File: src/rtl/board_state_ctrl_if.sv
// Button, display-read and status bundle for the chess board-state controller.
// Pure wiring: no storage and no added latency.
// Backpressure: none; the pulses are one-cycle strobes and the read port is free-running.
interface board_state_ctrl_if #(
  parameter int ROW_BITS = 3,
  parameter int COL_BITS = 3
);
  logic                         BtnU_pulse;
  logic                         BtnD_pulse;
  logic                         BtnL_pulse;
  logic                         BtnR_pulse;
  logic                         BtnC_pulse;
  logic [ROW_BITS+COL_BITS-1:0] rd_addr;
  logic [3:0]                   rd_data;
  logic [ROW_BITS-1:0]          cursor_row;
  logic [COL_BITS-1:0]          cursor_col;
  logic                         sel_valid;
  logic [ROW_BITS-1:0]          sel_row;
  logic [COL_BITS-1:0]          sel_col;
  logic                         turn;
  logic                         move_done;

  // Producer side: debouncers plus the renderer's read address.
  modport master (
    output BtnU_pulse, BtnD_pulse, BtnL_pulse, BtnR_pulse, BtnC_pulse, rd_addr,
    input  rd_data, cursor_row, cursor_col, sel_valid, sel_row, sel_col, turn, move_done
  );

  // Controller side.
  modport slave (
    input  BtnU_pulse, BtnD_pulse, BtnL_pulse, BtnR_pulse, BtnC_pulse, rd_addr,
    output rd_data, cursor_row, cursor_col, sel_valid, sel_row, sel_col, turn, move_done
  );
endinterface

File: src/rtl/board_state_ctrl.sv
// Chess board register array with cursor, select-then-place moves and turn alternation.
// Latency: rd_data 1 cycle; a move lands on the destination 1 edge and clears the source 2 edges after C.
// Backpressure: none; buttons are simply ignored while a move is being written. CURSOR_WRAP_EN selects wrap vs saturate.
module board_state_ctrl #(
  parameter int ROW_BITS = 3,
  parameter int COL_BITS = 3
) (
  input logic            ClkPort,
  input logic            Reset,
  board_state_ctrl_if.slave bus
);
  localparam int ADDR_W  = ROW_BITS + COL_BITS;
  localparam int ROWS    = 1 << ROW_BITS;
  localparam int COLS    = 1 << COL_BITS;
  localparam int SQUARES = 1 << ADDR_W;

  localparam logic [ROW_BITS-1:0] ROW_MAX   = ROW_BITS'(ROWS - 1);
  localparam logic [COL_BITS-1:0] COL_MAX   = COL_BITS'(COLS - 1);
  localparam logic [ROW_BITS-1:0] ROW_START = ROW_BITS'(ROWS - 2);
  localparam logic [COL_BITS-1:0] COL_START = COL_BITS'(COLS / 2);

  typedef enum logic [1:0] {IDLE, HELD, WR_DST, WR_SRC} state_t;

  state_t              state, stateNext;
  logic [3:0]          board [SQUARES];
  logic [3:0]          rdData;
  logic [ROW_BITS-1:0] cursorRow, rowNext, selRow, dstRow;
  logic [COL_BITS-1:0] cursorCol, colNext, selCol, dstCol;
  logic                turnQ, moveDone;
  logic                btnEn, cFire, ownSq, onHeld, capSel, latchDst;
  logic [3:0]          curSq;

  // Opening layout: back ranks repeat R,N,B,Q,K,B,N,R every 8 columns; black on top.
  function automatic logic [3:0] initSquare(input logic [ROW_BITS-1:0] r, input logic [2:0] c3);
    logic [2:0] backPiece;
    logic [3:0] sq;
    case (c3)
      3'd0, 3'd7: backPiece = 3'b100;
      3'd1, 3'd6: backPiece = 3'b010;
      3'd2, 3'd5: backPiece = 3'b011;
      3'd3:       backPiece = 3'b101;
      default:    backPiece = 3'b110;
    endcase
    if (r == '0)                        sq = {1'b1, backPiece};
    else if (r == ROW_BITS'(1))         sq = 4'b1001;
    else if (r == ROW_START)            sq = 4'b0001;
    else if (r == ROW_MAX)              sq = {1'b0, backPiece};
    else                                sq = 4'b0000;
    return sq;
  endfunction

  assign btnEn  = (state == IDLE) || (state == HELD);
  assign cFire  = btnEn && bus.BtnC_pulse;
  assign curSq  = board[{cursorRow, cursorCol}];
  assign ownSq  = (curSq[2:0] != 3'b000) && (curSq[3] == turnQ);
  assign onHeld = (cursorRow == selRow) && (cursorCol == selCol);

  // FSM state register.
  always_ff @(posedge ClkPort or negedge Reset) begin
    if (!Reset) state <= IDLE;
    else        state <= stateNext;
  end

  // Next state plus selection/destination capture strobes; C uses the pre-move cursor.
  always_comb begin
    stateNext = state;
    capSel    = 1'b0;
    latchDst  = 1'b0;
    case (state)
      IDLE: if (cFire && ownSq) begin
        capSel    = 1'b1;
        stateNext = HELD;
      end
      HELD: if (cFire) begin
        if (onHeld) begin
          stateNext = IDLE;
        end else if (ownSq) begin
          capSel = 1'b1;
        end else begin
          latchDst  = 1'b1;
          stateNext = WR_DST;
        end
      end
      WR_DST:  stateNext = WR_SRC;
      WR_SRC:  stateNext = IDLE;
      default: stateNext = IDLE;
    endcase
  end

  // Cursor step: one direction per cycle with U > D > L > R priority.
  always_comb begin
    rowNext = cursorRow;
    colNext = cursorCol;
    if (btnEn) begin
`ifdef CURSOR_WRAP_EN
      if (bus.BtnU_pulse)      rowNext = cursorRow - ROW_BITS'(1);
      else if (bus.BtnD_pulse) rowNext = cursorRow + ROW_BITS'(1);
      else if (bus.BtnL_pulse) colNext = cursorCol - COL_BITS'(1);
      else if (bus.BtnR_pulse) colNext = cursorCol + COL_BITS'(1);
`else
      if (bus.BtnU_pulse) begin
        if (cursorRow != '0) rowNext = cursorRow - ROW_BITS'(1);
      end else if (bus.BtnD_pulse) begin
        if (cursorRow != ROW_MAX) rowNext = cursorRow + ROW_BITS'(1);
      end else if (bus.BtnL_pulse) begin
        if (cursorCol != '0) colNext = cursorCol - COL_BITS'(1);
      end else if (bus.BtnR_pulse) begin
        if (cursorCol != COL_MAX) colNext = cursorCol + COL_BITS'(1);
      end
`endif
    end
  end

  // Cursor, selection, destination, turn and move-done pulse registers.
  always_ff @(posedge ClkPort or negedge Reset) begin
    if (!Reset) begin
      cursorRow <= ROW_START;
      cursorCol <= COL_START;
      selRow    <= '0;
      selCol    <= '0;
      dstRow    <= '0;
      dstCol    <= '0;
      turnQ     <= 1'b0;
      moveDone  <= 1'b0;
    end else begin
      cursorRow <= rowNext;
      cursorCol <= colNext;
      if (capSel) begin
        selRow <= cursorRow;
        selCol <= cursorCol;
      end
      if (latchDst) begin
        dstRow <= cursorRow;
        dstCol <= cursorCol;
      end
      if (state == WR_SRC) turnQ <= ~turnQ;
      moveDone <= (state == WR_SRC);
    end
  end

  // Board storage: reset reloads the opening so a half-written move is discarded.
  always_ff @(posedge ClkPort or negedge Reset) begin
    if (!Reset) begin
      for (int i = 0; i < SQUARES; i++) begin
        board[i] <= initSquare(ROW_BITS'(i >> COL_BITS), 3'(i));
      end
    end else if (state == WR_DST) begin
      board[{dstRow, dstCol}] <= board[{selRow, selCol}];
    end else if (state == WR_SRC) begin
      board[{selRow, selCol}] <= 4'b0000;
    end
  end

  // Renderer read port; samples pre-edge contents, so same-edge writes show up a cycle later.
  always_ff @(posedge ClkPort or negedge Reset) begin
    if (!Reset) rdData <= 4'b0000;
    else        rdData <= board[bus.rd_addr];
  end

  assign bus.rd_data    = rdData;
  assign bus.cursor_row = cursorRow;
  assign bus.cursor_col = cursorCol;
  assign bus.sel_valid  = (state != IDLE);
  assign bus.sel_row    = selRow;
  assign bus.sel_col    = selCol;
  assign bus.turn       = turnQ;
  assign bus.move_done  = moveDone;
endmodule

File: src/flat_wrapper.sv
// flat-port wrapper written by rule: the top's interface ports become plain ports
module board_state_ctrl_flat 
#(
  parameter int ROW_BITS = 3,
  parameter int COL_BITS = 3
)
  (ClkPort, Reset, bus_BtnU_pulse, bus_BtnD_pulse, bus_BtnL_pulse, bus_BtnR_pulse, bus_BtnC_pulse, bus_rd_addr, bus_rd_data, bus_cursor_row, bus_cursor_col, bus_sel_valid, bus_sel_row, bus_sel_col, bus_turn, bus_move_done);
  board_state_ctrl_if #(.ROW_BITS(ROW_BITS), .COL_BITS(COL_BITS)) bus_i ();
  input logic ClkPort;
  input logic Reset;
  input wire logic [$bits(bus_i.BtnU_pulse)-1:0] bus_BtnU_pulse;
  input wire logic [$bits(bus_i.BtnD_pulse)-1:0] bus_BtnD_pulse;
  input wire logic [$bits(bus_i.BtnL_pulse)-1:0] bus_BtnL_pulse;
  input wire logic [$bits(bus_i.BtnR_pulse)-1:0] bus_BtnR_pulse;
  input wire logic [$bits(bus_i.BtnC_pulse)-1:0] bus_BtnC_pulse;
  input wire logic [$bits(bus_i.rd_addr)-1:0] bus_rd_addr;
  output wire logic [$bits(bus_i.rd_data)-1:0] bus_rd_data;
  output wire logic [$bits(bus_i.cursor_row)-1:0] bus_cursor_row;
  output wire logic [$bits(bus_i.cursor_col)-1:0] bus_cursor_col;
  output wire logic [$bits(bus_i.sel_valid)-1:0] bus_sel_valid;
  output wire logic [$bits(bus_i.sel_row)-1:0] bus_sel_row;
  output wire logic [$bits(bus_i.sel_col)-1:0] bus_sel_col;
  output wire logic [$bits(bus_i.turn)-1:0] bus_turn;
  output wire logic [$bits(bus_i.move_done)-1:0] bus_move_done;
  assign bus_i.BtnU_pulse = bus_BtnU_pulse;
  assign bus_i.BtnD_pulse = bus_BtnD_pulse;
  assign bus_i.BtnL_pulse = bus_BtnL_pulse;
  assign bus_i.BtnR_pulse = bus_BtnR_pulse;
  assign bus_i.BtnC_pulse = bus_BtnC_pulse;
  assign bus_i.rd_addr = bus_rd_addr;
  assign bus_rd_data = bus_i.rd_data;
  assign bus_cursor_row = bus_i.cursor_row;
  assign bus_cursor_col = bus_i.cursor_col;
  assign bus_sel_valid = bus_i.sel_valid;
  assign bus_sel_row = bus_i.sel_row;
  assign bus_sel_col = bus_i.sel_col;
  assign bus_turn = bus_i.turn;
  assign bus_move_done = bus_i.move_done;
  board_state_ctrl #(.ROW_BITS(ROW_BITS), .COL_BITS(COL_BITS)) u_core (.ClkPort(ClkPort), .Reset(Reset), .bus(bus_i));
endmodule
File: config.mk
export PLATFORM = ihp-sg13g2
export DESIGN_NAME = board_state_ctrl_flat
export DESIGN_NICKNAME = d
export VERILOG_FILES = /design/src/rtl/board_state_ctrl_if.sv /design/src/rtl/board_state_ctrl.sv /design/src/flat_wrapper.sv
export SDC_FILE = /design/constraint.sdc
export NUM_CORES = 1
export LEC_CHECK = 0
export BUFFER_PORTS_ARGS = -buffer_cell sg13g2_buf_4
export CORE_AREA = 25 25 321 324
export DETAILED_ROUTE_END_ITERATION = 8
export DIE_AREA = 0 0 346 349
export GPL_TIMING_DRIVEN = 0
export REMOVE_ABC_BUFFERS = 1
export SYNTH_ARGS = -nofsm -noshare
export SYNTH_HDL_FRONTEND = slang
export SYNTH_SLANG_ARGS = --single-unit
File: constraint.sdc
create_clock -name ClkPort -period 4.3 [get_ports ClkPort]
set_input_delay 0.645 -clock ClkPort [delete_from_list [all_inputs] [get_ports ClkPort]]
set_output_delay 0.645 -clock ClkPort [all_outputs]
set_load 0.05 [all_outputs]
# Word level (Yosys, flattened, before mapping)

Cells that the tools add are included.

Bits in registers: 282
Logic and storage cells: 164
Output and inout bits: 19

$lt $le $gt $ge: 6
Add/subtract/negate cells: 4
Bitwise logic cells: 9
Reductions and logical operators: 20
Eq/ne operators: 13
Muxes and demuxes: 38

Operators by type and width:

| kind                                                                         | number |
|---|---|
| 256-bit 2-to-1 mux                                                           | 2 |
| 256-bit AND                                                                  | 1 |
| 256-bit bitwise mux                                                          | 1 |
| 256-bit inverter                                                             | 1 |
| 4-bit binary-select mux with 6-bit select                                    | 3 |
| 4-bit demux with 6-bit select                                                | 2 |
| 4-bit 2-to-1 mux                                                             | 8 |
| 7-bit greater-or-equal comparator, second input constant                     | 4 |
| 6-bit inverter with 7-bit output                                             | 4 |
| 3-bit 2-to-1 mux                                                             | 8 |
| 7-bit by 1-bit less-than comparator with 1-bit output, second input constant | 2 |
| 2-bit nonzero test                                                           | 6 |
| 3-bit inequality test, second input constant                                 | 3 |
| 3-bit nonzero test                                                           | 3 |
| 1-bit 2-to-1 mux                                                             | 8 |
| 2-bit 2-to-1 mux                                                             | 4 |
| 2-bit one-hot mux with 4 select lines                                        | 1 |
| 3-bit by 1-bit adder with 3-bit output, second input constant                | 2 |
| 3-bit == test                                                                | 2 |
| 1-bit logical AND                                                            | 6 |
| 2-bit by 1-bit inequality test with 1-bit output, second input constant      | 3 |
| 6-bit AND reduction                                                          | 1 |
| 3-bit by 1-bit subtractor with 3-bit output, second input constant           | 2 |
| 2-bit == test, second input constant                                         | 2 |
| other kinds (9)                                                              | 11 |

# Logic depth before layout (Yosys ltp)

Gate-level depths: netlist (run 1).

Depth after elaboration: 10
Depth in mapped cells: 14

# Least setup slack after synthesis (run 1)

OpenSTA, ideal clock, no wires.

Kind: input port to flip-flop
Start: input bus_rd_addr[2]
End: register u_core.rdData[2], in the netlist u_core.bus.rd_data[2]
Arrival: 1828 ps
Cell stages on the path: 5
Setup slack: 2349 ps
Cells stage by stage: buf_2 > buf_1 > mux4_1 > mux4_1 > mux4_1

Cells in the longest elaborated chain, start to end: 4

Ends and longest elaborated chain:

| item                                                   | line                    | text |
|---|---|---|
| start: declaration                                     | flat_wrapper.sv:16      | `input wire logic [$bits(bus_i.rd_addr)-1:0] bus_rd_addr;` |
| 6-bit inverter with 7-bit output (implied by the code) | board_state_ctrl.sv:157 | `else rdData <= board[bus.rd_addr];` |
| 4-bit binary-select mux with 6-bit select              | board_state_ctrl.sv:157 |  |
| 4-bit 2-to-1 mux (implied by the code) (2 in series)   | board_state_ctrl.sv:157 |  |
| end signal: assignment                                 | board_state_ctrl.sv:157 |  |
| end: declaration                                       | board_state_ctrl.sv:26  | `logic [3:0] rdData;` |

Every way passes these cells. The select of a mux whose other input is x is not followed.
A chain may end at the register's enable or synchronous reset.

# Worst setup path in the final report (run 1)

Start: register u_core.selCol[0], in the netlist u_core.bus.sel_col[0]
End: register u_core.board[108] (netlist bit)

Cells in the longest elaborated chain, start to end: 9
Elaborated cells between the ends (all ways): 14
Those cells by class: order compare: 2; mux: 8; bitwise: 3; reduce/logical: 1

Ends and longest elaborated chain:

| item                                                                                                                                    | line                                             | text |
|---|---|---|
| start: declaration                                                                                                                      | board_state_ctrl.sv:28                           | `logic [COL_BITS-1:0] cursorCol, colNext, selCol, dstCol;` |
| start signal: assignment                                                                                                                | board_state_ctrl.sv:130                          | `selCol <= cursorCol;` |
| 6-bit inverter with 7-bit output (implied by the code) (*)                                                                              | board_state_ctrl.sv:148, board_state_ctrl.sv:150 |  |
| 7-bit greater-or-equal comparator (implied by the code) / 7-bit by 1-bit less-than comparator with 1-bit output (equally long branches) | board_state_ctrl.sv:150                          | `board[{selRow, selCol}] <= 4'b0000;` |
| 1-bit logical AND (implied by the code)                                                                                                 | board_state_ctrl.sv:150                          |  |
| 4-bit 2-to-1 mux (implied by the code)                                                                                                  | board_state_ctrl.sv:150                          |  |
| 4-bit demux with 6-bit select                                                                                                           | board_state_ctrl.sv:150                          |  |
| 256-bit inverter (no line)                                                                                                              | -                                                |  |
| 256-bit AND (no line)                                                                                                                   | -                                                |  |
| 256-bit 2-to-1 mux                                                                                                                      | board_state_ctrl.sv:149                          | `end else if (state == WR_SRC) begin` |
| 256-bit 2-to-1 mux (*)                                                                                                                  | board_state_ctrl.sv:147                          | `end else if (state == WR_DST) begin` |
| end signal: indexed assignment                                                                                                          | board_state_ctrl.sv:145                          | `board[i] <= initSquare(ROW_BITS'(i >> COL_BITS), 3'(i));` |
| end signal: indexed assignment                                                                                                          | board_state_ctrl.sv:148                          | `board[{dstRow, dstCol}] <= board[{selRow, selCol}];` |
| end: declaration                                                                                                                        | board_state_ctrl.sv:25                           | `logic [3:0] board [SQUARES];` |

Every way passes the cells marked *; elsewhere a longest branch is shown, timed or not. The select of a mux whose other input is x is not followed.

==> results of run 1 <==
synth_stat cells (3+ instances only):
cell and instances:
o21ai_1 280, or4_1 4, a221oi_1 12, and4_1 3
and2_1 39, and3_1 39, buf_1 138, buf_4 32
a21o_1 3, buf_2 40, nor3_1 105, mux2_1 25
dfrbpq_1 282, nor4_1 23, or2_1 13, nand3_1 6
buf_16 3, nor2b_1 26, nand3b_1 3, a22oi_1 203
nand4_1 40, xor2_1 6, mux4_1 104, a21oi_1 20
nand2_1 303, buf_8 44, inv_1 92, inv_2 3
nand2b_1 11, nor2_1 63
where the power goes:
part / internal, mW / switching (mW) / total, mW
Combinational: 1.19 / 2.57 / 3.76
Sequential: 4.25 / 0.291 / 4.55
Clock: 1.69 / 0.868 / 2.56
area by class of cell:
type / count / area share
multi-input cells: 1343 / 0.4505
inverters: 97 / 0.01571
clock buffers: 50 / 0.06546
repair buffers: 301 / 0.06955
flip-flops and latches: 282 / 0.3987
cell usage in the layout, fill, tap and decap left out, types with 3 or more instances in the layout:
master,instances
and3_1,39
or2_1,13
nor2_1,63
a22oi_1,203
inv_1,92
nand4_1,40
nor4_1,23
mux2_1,25
nand2b_1,11
buf_4,31
dfrbpq_1,282
buf_16,50
nor2b_1,26
inv_2,3
a21o_1,3
a21oi_1,20
mux4_1,104
and2_1,39
nand3b_1,3
or4_1,4
nand3_1,6
xor2_1,6
buf_1,270
a221oi_1,12
nor3_1,105
o21ai_1,280
and4_1,3
nand2_1,303
final timing paths:
path	endpoint	startpoint	slack (ns)	cells after the start
min	u_core.board[190]	u_core.board[190]	0.32	2
max	u_core.board[108]	u_core.bus.sel_col[0]	0.75	16
max in group asynchronous	u_core.board[150]	Reset	2.46	6
min reg2reg	u_core.board[190]	u_core.board[190]	0.32	2
min in group asynchronous	u_core.board[176]	Reset	1.25	4
max reg2reg	u_core.board[108]	u_core.bus.sel_col[0]	0.75	16
through the flow:
| stage | setup TNS, ns | util | hold WS [ns] | total power, mW |
|---|---|---|---|---|
| finish | 0 | 0.3981 | 0.3162 | 10.87 |
| floorplan | 0 | - | 0.2810 | 6.435 |
| global placement | -110.46 | 0.3495 | 0.2952 | 7.774 |
| CTS | 0 | 0.3981 | 0.3097 | 10.69 |
| detailed placement | 0 | 0.3720 | 0.3026 | 8.166 |
| global route | 0 | 0.3981 | 0.3253 | 11.13 |
state kept, by name, summed over array words and instances (netlist names), 2 cells and up:
name                   count
u_core.board             256
u_core.bus.cursor_col      3
u_core.bus.rd_data         4
u_core.bus.sel_col         3
u_core.dstCol              3
u_core.dstRow              3
u_core.bus.sel_row         3
u_core.state               2
u_core.bus.cursor_row      3
kinds of logic after synthesis:
kind of cell              Yosys count  share of synthesized area
AOI/OAI and AO/OA                 518                     0.1558
xor gates and xnor gates            7                   0.003082
buffers and inverters             354                     0.1076
DFF                               282                     0.4191
muxes                             129                     0.1340
and+or+nand+nor                   689                     0.1804
worst register-to-register path, delay by kind of cell, from the launching register on:
kind,cells,stage delay (ns)
buf+inv,8,1.95
simple gates,5,0.85
compound gates,3,0.43
flops,1,0.16
metal layers:
metal,track usage,up-vias,wire length [um]
Metal1,-,7641,-
Metal2,0.2398,8433,40550
Metal3,0.1660,1560,44390
Metal4,0.02292,109,14450
Metal5,0.001902,-,1222
==> results by group, run 1 <==
Yosys
  – Synth cell types: 39
  – Sequential share of the synthesized area: 0.4191
  – Area contributors post-synth: dfrbpq_1 42%, mux4_1 12%, o21ai_1 7.7%
  – Avg Inst Size Synth: 16.66 um^2
  – Syn Inst Count: 1979
  – Warnings, synthesis: 1
  – Mapped cell area: 0.03297 mm^2
  – Area leader, netlist: dfrbpq_1
  – Ys flop type: dfrbpq_1
  – Yosys reg bits: 282
  – Post-synth top area share: 0.4191

Final layout
  – Storage cell area: 0.01381 mm^2
  – Fraction of layout instances using a drive strength above 1: 0.04583
  – Layout area overhead: 5.079%
  – Post-route design area: 0.03465 mm^2
  – Fin nets: 2083
  – Area of the multi-input gates: 0.01561 mm^2
  – Fillcell total: 5322
  – Cell Count, Final, Fillers Out: 2073
  – Diode count: 0

Die
  – Die Wd: 346 um
  – Die area: 0.1208 mm^2
  – Chip height: 349 um
  – Row Count: 78
  – Tap Cells: 0
  – Starting Density: 0.3788
  – Top Ports: 32
  – CORE AREA: 0.08704 mm^2

CTS
  – CTS max path bufs: 3
  – H-Tree Depth: 3
  – CTS tree: built
  – Clk root buf: buf_16
  – Post-CTS setup buffer count: 0
  – Skew-Pair Late Insertion Delay: 0.28 ns
  – CTS Hold Bufs: 0
  – CTS sink cnt: 282
  – Total CTS buffers: 45
  – Clk slew on worst S/H paths: 0.03 ns
  – CTS resizes: 0

Status
  – Status: finished clean

Drt
  – First-pass DRT Iterations: 5
  – Via density: 8.559
  – Remaining DRCs: 0
  – Average wire per standard cell: 48.53 um
  – DRT Wirelength: 100.6 mm
  – Via count: 17743
  – DRT antenna net count: 0
  – Iter 0 DRT Violations: 2054

Placement
  – Post-DP HPWL: 77.21 mm
  – Place WS: 0.9498 ns
  – Placer Congestion: 0.4928
  – Dpl cells: 2023
  – IO Port Bufs: 31
  – Placed Area: 0.03238 mm^2

Critical path
  – Largest stage delay, worst path: 0.34 ns
  – Crit path max fanout: 8
  – Kind of critical path: flip-flop to flip-flop
  – CP dominant cell by count: buf_1
  – Slowest-stage cell, CP: buf_1
  – Crit path DAT: 3.69 ns
  – Crit path cell chain: buf_1, buf_1, nor2b_2, nor2b_1, buf_1, buf_1, buf_1, a22oi_1, nand4_1, a22oi_1, and2_1, and4_1, buf_1, buf_1, buf_1, o21ai_1
  – Crit. End Element: flip-flop
  – CP required: 4.44 ns
  – Crit path launch type: flip-flop
  – Worst path top cell family by delay: buffers and inverters
  – Crit path buffers/inverters: 8

Global route
  – All-layer global routing usage: 0.1053
  – Global-route wire length before repair: 142.7 mm
  – Antenna violations before repair: 0
  – Largest net degree at the start of global routing: 9
  – GR Overflow Total: 0
  – Vias in the first global route: 16712

Timing
  – Fmax: 282.0 MHz
  – Worst slew pin tran: 0.7428 ns
  – Final setup vio count: 0
  – Unrepaired setup endpoints after global routing: no
  – Max_slew headroom: 0.7038
  – Setup WS post-layout: 0.7539 ns
  – Final Skew: 0.009076 ns
  – Fin crit share: 0.8247
  – Fin crit period: 3.546 ns
  – Fin. Hold Viols: 0
  – Max Transition Viols Final: 0
  – Pins over their fanout limit: 0

Pwr
  – Worst VDD drop: 10.64 mV
  – Pwr Density: 313.7 mW/mm^2
  – Leak: 3467 nW

Worst hold path
  – Hold Crit Class: flip-flop to flip-flop

Job
  – Maxcap violations: 0
Note: power is estimated with default switching activity, not from simulation.
==> run 2: changes to the inputs <==
==> constraint.sdc (replaced) <==
create_clock -name ClkPort -period 3.24 [get_ports ClkPort]
set_input_delay 0.486 -clock ClkPort [delete_from_list [all_inputs] [get_ports ClkPort]]
set_output_delay 0.486 -clock ClkPort [all_outputs]
set_load 0.05 [all_outputs]
==> run 2 against run 1 <==
Net effect:
- first-iteration DRC count grew 6.3%
- critical path depth is the same
- core utilization grew 0.073 points
- count of clock-buffer cells in the layout is the same
- critical path type unchanged
- register-to-register slack lost 0.73 ns
- sequential power grew 33%
- wire length is essentially flat
- die area is the same
- largest power group unchanged
- combinational power grew 35%
- clock skew grew 0.00087 ns
- non-clock buffer count grew 1
==> results by group, run 2 (synthesis gave the netlist of run 1 again) <==
Final layout
  – Commonest non-fill, non-tap cells in the layout: 303 x nand2_1, 282 x dfrbpq_1, 280 x o21ai_1
  – Diode count: 0 (unchanged)
  – Layout area overhead: 5.272%
  – Post-route design area: 0.03471 mm^2 (+0.18%)
  – Fraction of layout instances using a drive strength above 1: 0.05786 (+0.01203)
  – Max FFs per register: 256 (unchanged)
  – Commonest non-fill, non-tap cell in the layout: nand2_1
  – Largest reg by FF count: u_core.board
  – Fin nets: 2084 (+0.048%)

Global route
  – Antenna violations before repair: 0 (unchanged)
  – All-layer global routing usage: 0.1053 (about the same)
  – Global-route wire length before repair: 142.7 mm (about the same)
  – Largest net degree at the start of global routing: 9 (unchanged)
  – Vias in the first global route: 16709 (-0.018%)
  – GR Overflow Total: 0 (unchanged)

Critical path
  – Crit path max fanout: 8 (unchanged)
  – Crit path DAT: 3.36 ns (-0.33 ns)
  – R2r worst-path depth: 16 (unchanged)
  – Worst path depth: 16 (unchanged)
  – Slowest-stage cell, CP: nand4_1
  – Kind of critical path: flip-flop to flip-flop
  – Crit path buffers/inverters: 8 (unchanged)
  – Crit path launch type: flip-flop
  – RR Endpoint: u_core.board[157]
  – R2R setup slack: 0.02 ns (-0.73 ns)
  – Worst reg2reg startpoint: u_core.bus.sel_col[0]
  – CP dominant cell by count: buf_1
  – Crit. End Element: flip-flop
  – Worst path top cell family by delay: buffers and inverters
  – Largest stage delay, worst path: 0.35 ns (about the same)
  – CP required: 3.39 ns (-1.05 ns)
  – Crit path cell chain: buf_1, buf_1, nor2b_2, nor2b_1, buf_1, buf_2, buf_1, a22oi_1, nand4_1, a22oi_1, and2_1, and4_1, buf_1, buf_2, buf_2, o21ai_1

CTS
  – CTS sink cnt: 282 (unchanged)
  – CTS Hold Bufs: 0 (unchanged)
  – Clk root buf: buf_16
  – Skew-Pair Late Insertion Delay: 0.28 ns (about the same)
  – Total CTS buffers: 45 (unchanged)
  – Clk slew on worst S/H paths: 0.03 ns (about the same)
  – CTS tree: built
  – H-Tree Depth: 3 (unchanged)
  – CTS max path bufs: 3 (unchanged)

Drt
  – Via count: 17866 (+0.69%)
  – Via density: 8.614 (+0.64%)
  – DRT Metal2 WL: 41.55 mm (+2.5%)
  – Metal4 Routed Length: 13.68 mm (-5.3%)
  – Iter 0 DRT Violations: 2183 (+6.3%)
  – Average wire per standard cell: 48.55 um (about the same)
  – DRT Wirelength: 100.7 mm (about the same)
  – Remaining DRCs: 0 (unchanged)
  – Metal3 WL: 44.29 mm (-0.21%)
  – DRT antenna net count: 0 (unchanged)
  – First-pass DRT Iterations: 5 (unchanged)

Die
  – Tap Cells: 0 (unchanged)
  – CORE AREA: 0.08704 mm^2 (unchanged)
  – Starting Density: 0.3788 (unchanged)
  – Row Count: 78 (unchanged)
  – Top Ports: 32 (unchanged)
  – Chip height: 349 um (unchanged)
  – Die Wd: 346 um (unchanged)
  – Die area: 0.1208 mm^2 (unchanged)

Pwr
  – Pwr Density: 417.7 mW/mm^2 (+33%)
  – Leak: 3465 nW (about the same)
  – Worst VDD drop: 14.08 mV (+32%)

Placement
  – Placer Congestion: 0.4928 (unchanged)
  – IO Port Bufs: 31 (unchanged)
  – Post-DP HPWL: 77.21 mm (unchanged)
  – Placed Area: 0.03238 mm^2 (unchanged)

Timing
  – Final hold slack: 0.3154 ns (-0.0007810 ns)
  – Fin crit period: 3.217 ns (-0.3291 ns)
  – Unrepaired setup endpoints after global routing: no
  – Final setup vio count: 0 (unchanged)
  – Max_slew headroom: 0.7060 (+0.002246)
  – Fin. Hold Viols: 0 (unchanged)
  – Fmax: 310.9 MHz (+10%)
  – Fin crit share: 0.9929 (+0.1682)
  – Pins over their fanout limit: 0 (unchanged)
  – Final Skew: 0.009946 ns (+0.0008708 ns)
  – Max Transition Viols Final: 0 (unchanged)
  – Worst slew pin tran: 0.7371 ns (-0.005630 ns)

Worst hold path
  – Hold endpoint: u_core.board[190]
  – Hold path cells: 2 (unchanged)
  – Hold Crit Class: flip-flop to flip-flop
  – Hold_sp: u_core.board[190]

Status
  – Status: finished clean

Job
  – Maxcap violations: 0 (unchanged)
[run 2: cell count changes in the layout (fill, tap and decap cells not counted), sizes merged]
cell | previous run | this run
buf | 351 | 352
[run 2: worst max-delay path by stage]
stage | startpoint | slack [ns] | endpoint
floorplan | u_core.bus.sel_col[1] | 0.42 | u_core.board[181]
global placement | u_core.bus.sel_col[1] | -1.86 | u_core.board[85]
detailed placement | u_core.bus.sel_col[0] | -0.11 | u_core.board[120]
CTS | u_core.bus.sel_col[0] | 0.02 | u_core.board[157]
global route | u_core.bus.sel_col[0] | 0.003 | u_core.board[157]
finish | u_core.bus.sel_col[0] | 0.02 | u_core.board[157]
[run 2: layout make-up]
cell class	count	area, um^2
Inverter	97	544.3
Clock buffer	50	2268
Fill cell	5316	52330
Sequential cell	282	13810
Multi-Input combinational cell	1343	15610
Timing Repair Buffer	302	2473
[run 2: worst reg2reg max path, stage delays in order, from the launching register on]
cell	delay, ns
dfrbpq_1	0.16
buf_1	0.14
buf_1	0.19
nor2b_2	0.14
nor2b_1	0.08
buf_1	0.18
buf_2	0.23
buf_1	0.21
a22oi_1	0.17
nand4_1	0.35
a22oi_1	0.17
and2_1	0.13
and4_1	0.19
buf_1	0.23
buf_2	0.22
buf_2	0.19
o21ai_1	0.10
[run 2: stage by stage]
stage               utilization  setup WS (ns)  setup TNS (ns)  power [mW]  instances
floorplan                     -         0.4233               0       8.540       1722
global placement         0.3495         -1.863         -384.95       10.32       1753
detailed placement       0.3720        -0.1102          -2.949       10.84       2023
CTS                      0.3982        0.01547               0       14.20       2073
global route             0.3988       0.002620               0       14.83       2074
finish                   0.3988        0.02302               0       14.50       2074
[run 2: what timing repair did]
item / in CTS / in global routing
pin swaps: 1 / 2
endpoints found under the setup margin: 54 / 124
resized for setup: 7 / 18
setup buffers: 0 / 1
[run 2: layer usage]
layer / global-route usage / vias up / share of wire
Metal5: 0.001818 / - / 0.012
Metal4: 0.02251 / 135 / 0.14
Metal3: 0.1661 / 1556 / 0.44
Metal2: 0.2402 / 8531 / 0.41
Metal1: - / 7644 / -
[run 2: power breakdown]
| group | internal, mW | switching [mW] |
|---|---|---|
| Sequential | 5.65 | 0.389 |
| Clock | 2.24 | 1.14 |
| Combinational | 1.63 | 3.44 |
| Total | 9.52 | 4.97 |
==> run 3: changes to the inputs <==
--- a/config.mk
+++ b/config.mk
@@ -5,10 +5,11 @@
 export SDC_FILE = /design/constraint.sdc
 export NUM_CORES = 1
 export LEC_CHECK = 0
+export ABC_AREA = 1
 export BUFFER_PORTS_ARGS = -buffer_cell sg13g2_buf_4
-export CORE_AREA = 25 25 321 324
+export CORE_AREA = 25 25 342 345
 export DETAILED_ROUTE_END_ITERATION = 8
-export DIE_AREA = 0 0 346 349
+export DIE_AREA = 0 0 367 370
 export GPL_TIMING_DRIVEN = 0
 export REMOVE_ABC_BUFFERS = 1
 export SYNTH_ARGS = -nofsm -noshare
==> run 3 against run 2 <==
Net effect:
- hold slack better by 0.014 ns
- highest routed layer unchanged
- core utilization decreased by 0.67 points
- wire length up 33%
- count of clock-buffer cells in the layout stayed put
- die area is 12% higher
- setup slack better by 0.030 ns
- cell count increased by 48%
- clock skew barely moved
- clock power rose by 2%
- critical path depth grew 3
- synthesized cell count grew 46%
- power grew 28%
==> results by group, run 3 <==
CTS
  – CTS Hold Bufs: 0 (unchanged)
  – H-Tree Depth: 3 (unchanged)
  – Clk root buf: buf_16
  – Total CTS buffers: 45 (unchanged)
  – CTS tree: built
  – Clk slew on worst S/H paths: 0.02 ns (about the same)
  – CTS sink cnt: 282 (unchanged)
  – Skew-Pair Late Insertion Delay: 0.28 ns (about the same)
  – CTS max path bufs: 3 (unchanged)

Critical path
  – Crit. End Element: flip-flop
  – CP dominant cell by count: buf_2
  – Kind of critical path: flip-flop to flip-flop
  – Crit path cell chain: buf_1, buf_2, nor2_2, nand2_1, buf_8, inv_8, buf_1, buf_4, buf_2, a22oi_1, nand4_1, a22oi_1, nand4_1, buf_2, buf_2, buf_2, nand2_2, nand3_1, nor2b_1
  – Crit path DAT: 3.35 ns (about the same)
  – Largest stage delay, worst path: 0.28 ns (-0.07 ns)
  – R2r worst-path depth: 19 (+3)
  – Crit path launch type: flip-flop
  – Slowest-stage cell, CP: a22oi_1
  – CP required: 3.40 ns (about the same)
  – Crit path max fanout: 8 (unchanged)

Die
  – Tap Cells: 0 (unchanged)
  – Starting Density: 0.3766 (-0.002203)
  – Die area: 0.1358 mm^2 (+12%)
  – CORE AREA: 0.1004 mm^2 (+15%)
  – Die Wd: 367 um (+6.1%)
  – Chip height: 370 um (+6.0%)
  – Top Ports: 32 (unchanged)
  – Row Count: 84 (+7.7%)

Yosys
  – Avg Inst Size Synth: 13.05 um^2 (-22%)
  – Syn Inst Count: 2898 (+46%)
  – Warnings, synthesis: 1 (unchanged)
  – Mapped cell area: 0.03783 mm^2 (+15%)
  – Yosys reg bits: 282 (unchanged)
  – Post-synth top area share: 0.3653 (-0.05376)
  – Synth cell types: 34 (-13%)
  – Ys flop type: dfrbpq_1
  – Synth cell count leaders: 406 x nand2_1, 337 x a22oi_1, 329 x inv_1, 282 x dfrbpq_1, 264 x nor2_1
  – Area leader, netlist: dfrbpq_1
  – Sequential share of the synthesized area: 0.3653 (-0.05376)
  – Count leader, synth: nand2_1
  – Area contributors post-synth: dfrbpq_1 37%, a22oi_1 9.7%, nand2_1 7.8%

Final layout
  – Layout area overhead: 4.111%
  – Post-route design area: 0.03938 mm^2 (+13%)
  – Fin nets: 3077 (+48%)
  – Cell Count, Final, Fillers Out: 3067 (+48%)
  – Storage cell area: 0.01382 mm^2 (about the same)
  – Fillcell total: 6517 (+23%)
  – Area of the multi-input gates: 0.01808 mm^2 (+16%)
  – Largest reg by FF count: u_core.board
  – Commonest non-fill, non-tap cell in the layout: nand2_1
  – Max FFs per register: 256 (unchanged)
  – Fraction of layout instances using a drive strength above 1: 0.07564 (+0.01778)
  – Layout Utilization: 0.3921 (-0.006693)
  – Diode count: 0 (unchanged)
  – Commonest non-fill, non-tap cells in the layout: 406 x nand2_1, 337 x a22oi_1, 329 x inv_1

Placement
  – Post-DP HPWL: 103.2 mm (+34%)
  – Dpl cells: 3015 (+49%)
  – IO Port Bufs: 31 (unchanged)
  – Place WS: -0.6751 ns (-0.5649 ns)
  – Placer Congestion: 0.5150 (+4.5%)
  – Placed Area: 0.03700 mm^2 (+14%)

Global route
  – Antenna violations before repair: 0 (unchanged)
  – All-layer global routing usage: 0.1248 (+0.01950)
  – Global-route wire length before repair: 185.9 mm (+30%)
  – GR Overflow Total: 0 (unchanged)
  – Largest net degree at the start of global routing: 9 (unchanged)
  – Vias in the first global route: 22006 (+32%)

Pwr
  – Tot Pwr: 18.50 mW (+28%)
  – Pwr Density: 469.9 mW/mm^2 (+13%)
  – Leak: 3959 nW (+14%)
  – Worst VDD drop: 21.16 mV (+50%)

Drt
  – DRT antenna net count: 0 (unchanged)
  – First-pass DRT Iterations: 5 (unchanged)
  – Via density: 7.816 (-9.3%)
  – Average wire per standard cell: 43.67 um (-10%)
  – Metal4 Routed Length: 19.14 mm (+40%)
  – DRT Wirelength: 133.9 mm (+33%)
  – Via count: 23972 (+34%)
  – Metal3 WL: 62.21 mm (+40%)
  – Iter 0 DRT Violations: 3052 (+40%)
  – DRT Metal2 WL: 49.03 mm (+18%)
  – Remaining DRCs: 0 (unchanged)

Timing
  – Fmax: 313.8 MHz (+0.95%)
  – Fin crit share: 0.9836 (-0.009324)
  – Fin. Hold Viols: 0 (unchanged)
  – Final hold slack: 0.3298 ns (+0.01439 ns)
  – Worst slew pin tran: 1.324 ns (+0.5866 ns)
  – Max_slew headroom: 0.4721 (-0.2340)
  – Final Skew: 0.009500 ns (-0.0004460 ns)
  – Fin crit period: 3.187 ns (-0.03021 ns)
  – Final setup vio count: 0 (unchanged)
  – Max Transition Viols Final: 0 (unchanged)
  – Setup WS post-layout: 0.05323 ns (+0.03021 ns)
  – Setup TNS: 0 ns (unchanged)
  – Unrepaired setup endpoints after global routing: no
  – Pins over their fanout limit: 0 (unchanged)

Status
  – Status: finished clean

Job
  – Maxcap violations: 0 (unchanged)

Worst hold path
  – Hold Crit Class: flip-flop to flip-flop
  – Hold path cells: 1 (-1)
[run 3: cell types whose count changed after synthesis, sizes merged, moves of 39 or more]
cell,delta
o21ai,-78
mux4,-104
and3,-39
inv,+273
a21oi,+186
nand2,+115
a22oi,+134
nor2,+207
nor3,+105
nand3,+231
[run 3: area by class of cell]
type / instances / area share
clock buffers: 50 / 0.05759
multi-input cells: 1991 / 0.4591
flip-flops and latches: 282 / 0.3508
repair buffers: 374 / 0.07694
inverters: 370 / 0.05556
[run 3: final timing paths]
check,end,from,slack (ns)
min in group asynchronous,u_core.board[124],Reset,0.74
max in group asynchronous,u_core.board[167],Reset,1.47
min reg2reg,u_core.bus.turn,u_core.bus.turn,0.33
max reg2reg,u_core.board[70],u_core.bus.sel_col[2],0.05
min,u_core.bus.turn,u_core.bus.turn,0.33
max,u_core.board[70],u_core.bus.sel_col[2],0.05
[run 3: cells by family (layout without fill, tap and decap cells)]
group,count (synthesis),count (layout),share of synthesized area
xor gates and xnor gates,10,10,0.003839
DFF,282,282,0.3653
AOI/OAI and AO/OA,746,746,0.1952
buffers and inverters,625,794,0.1570
and+or+nand+nor,1235,1235,0.2786
[run 3: layer usage]
layer   up-vias  track usage  share of wire
Metal1    10486            -              -
Metal2    11173       0.2578           0.37
Metal3     2089       0.2123           0.46
Metal4      224      0.02632           0.14
Metal5        -     0.007816          0.027
[run 3: report_power, final]
part	switching (mW)	internal, mW
Sequential	0.701	6.36
Combinational	5.91	2.07
Clock	1.21	2.24
[run 3: what timing repair did]
action,CTS,global route
pin swaps,3,2
setup buffers,4,0
gates resized for setup,25,17
setup endpoints to repair,262,109
gates cloned,0,0
[run 3: worst max-delay path: cells and delay by family (launching register included)]
family | cells | cell delay [ns]
AO/OA/AOI/OAI | 2 | 0.40
buffers and inverters | 10 | 1.61
flip-flops | 1 | 0.16
AND/OR/NAND/NOR | 7 | 0.89
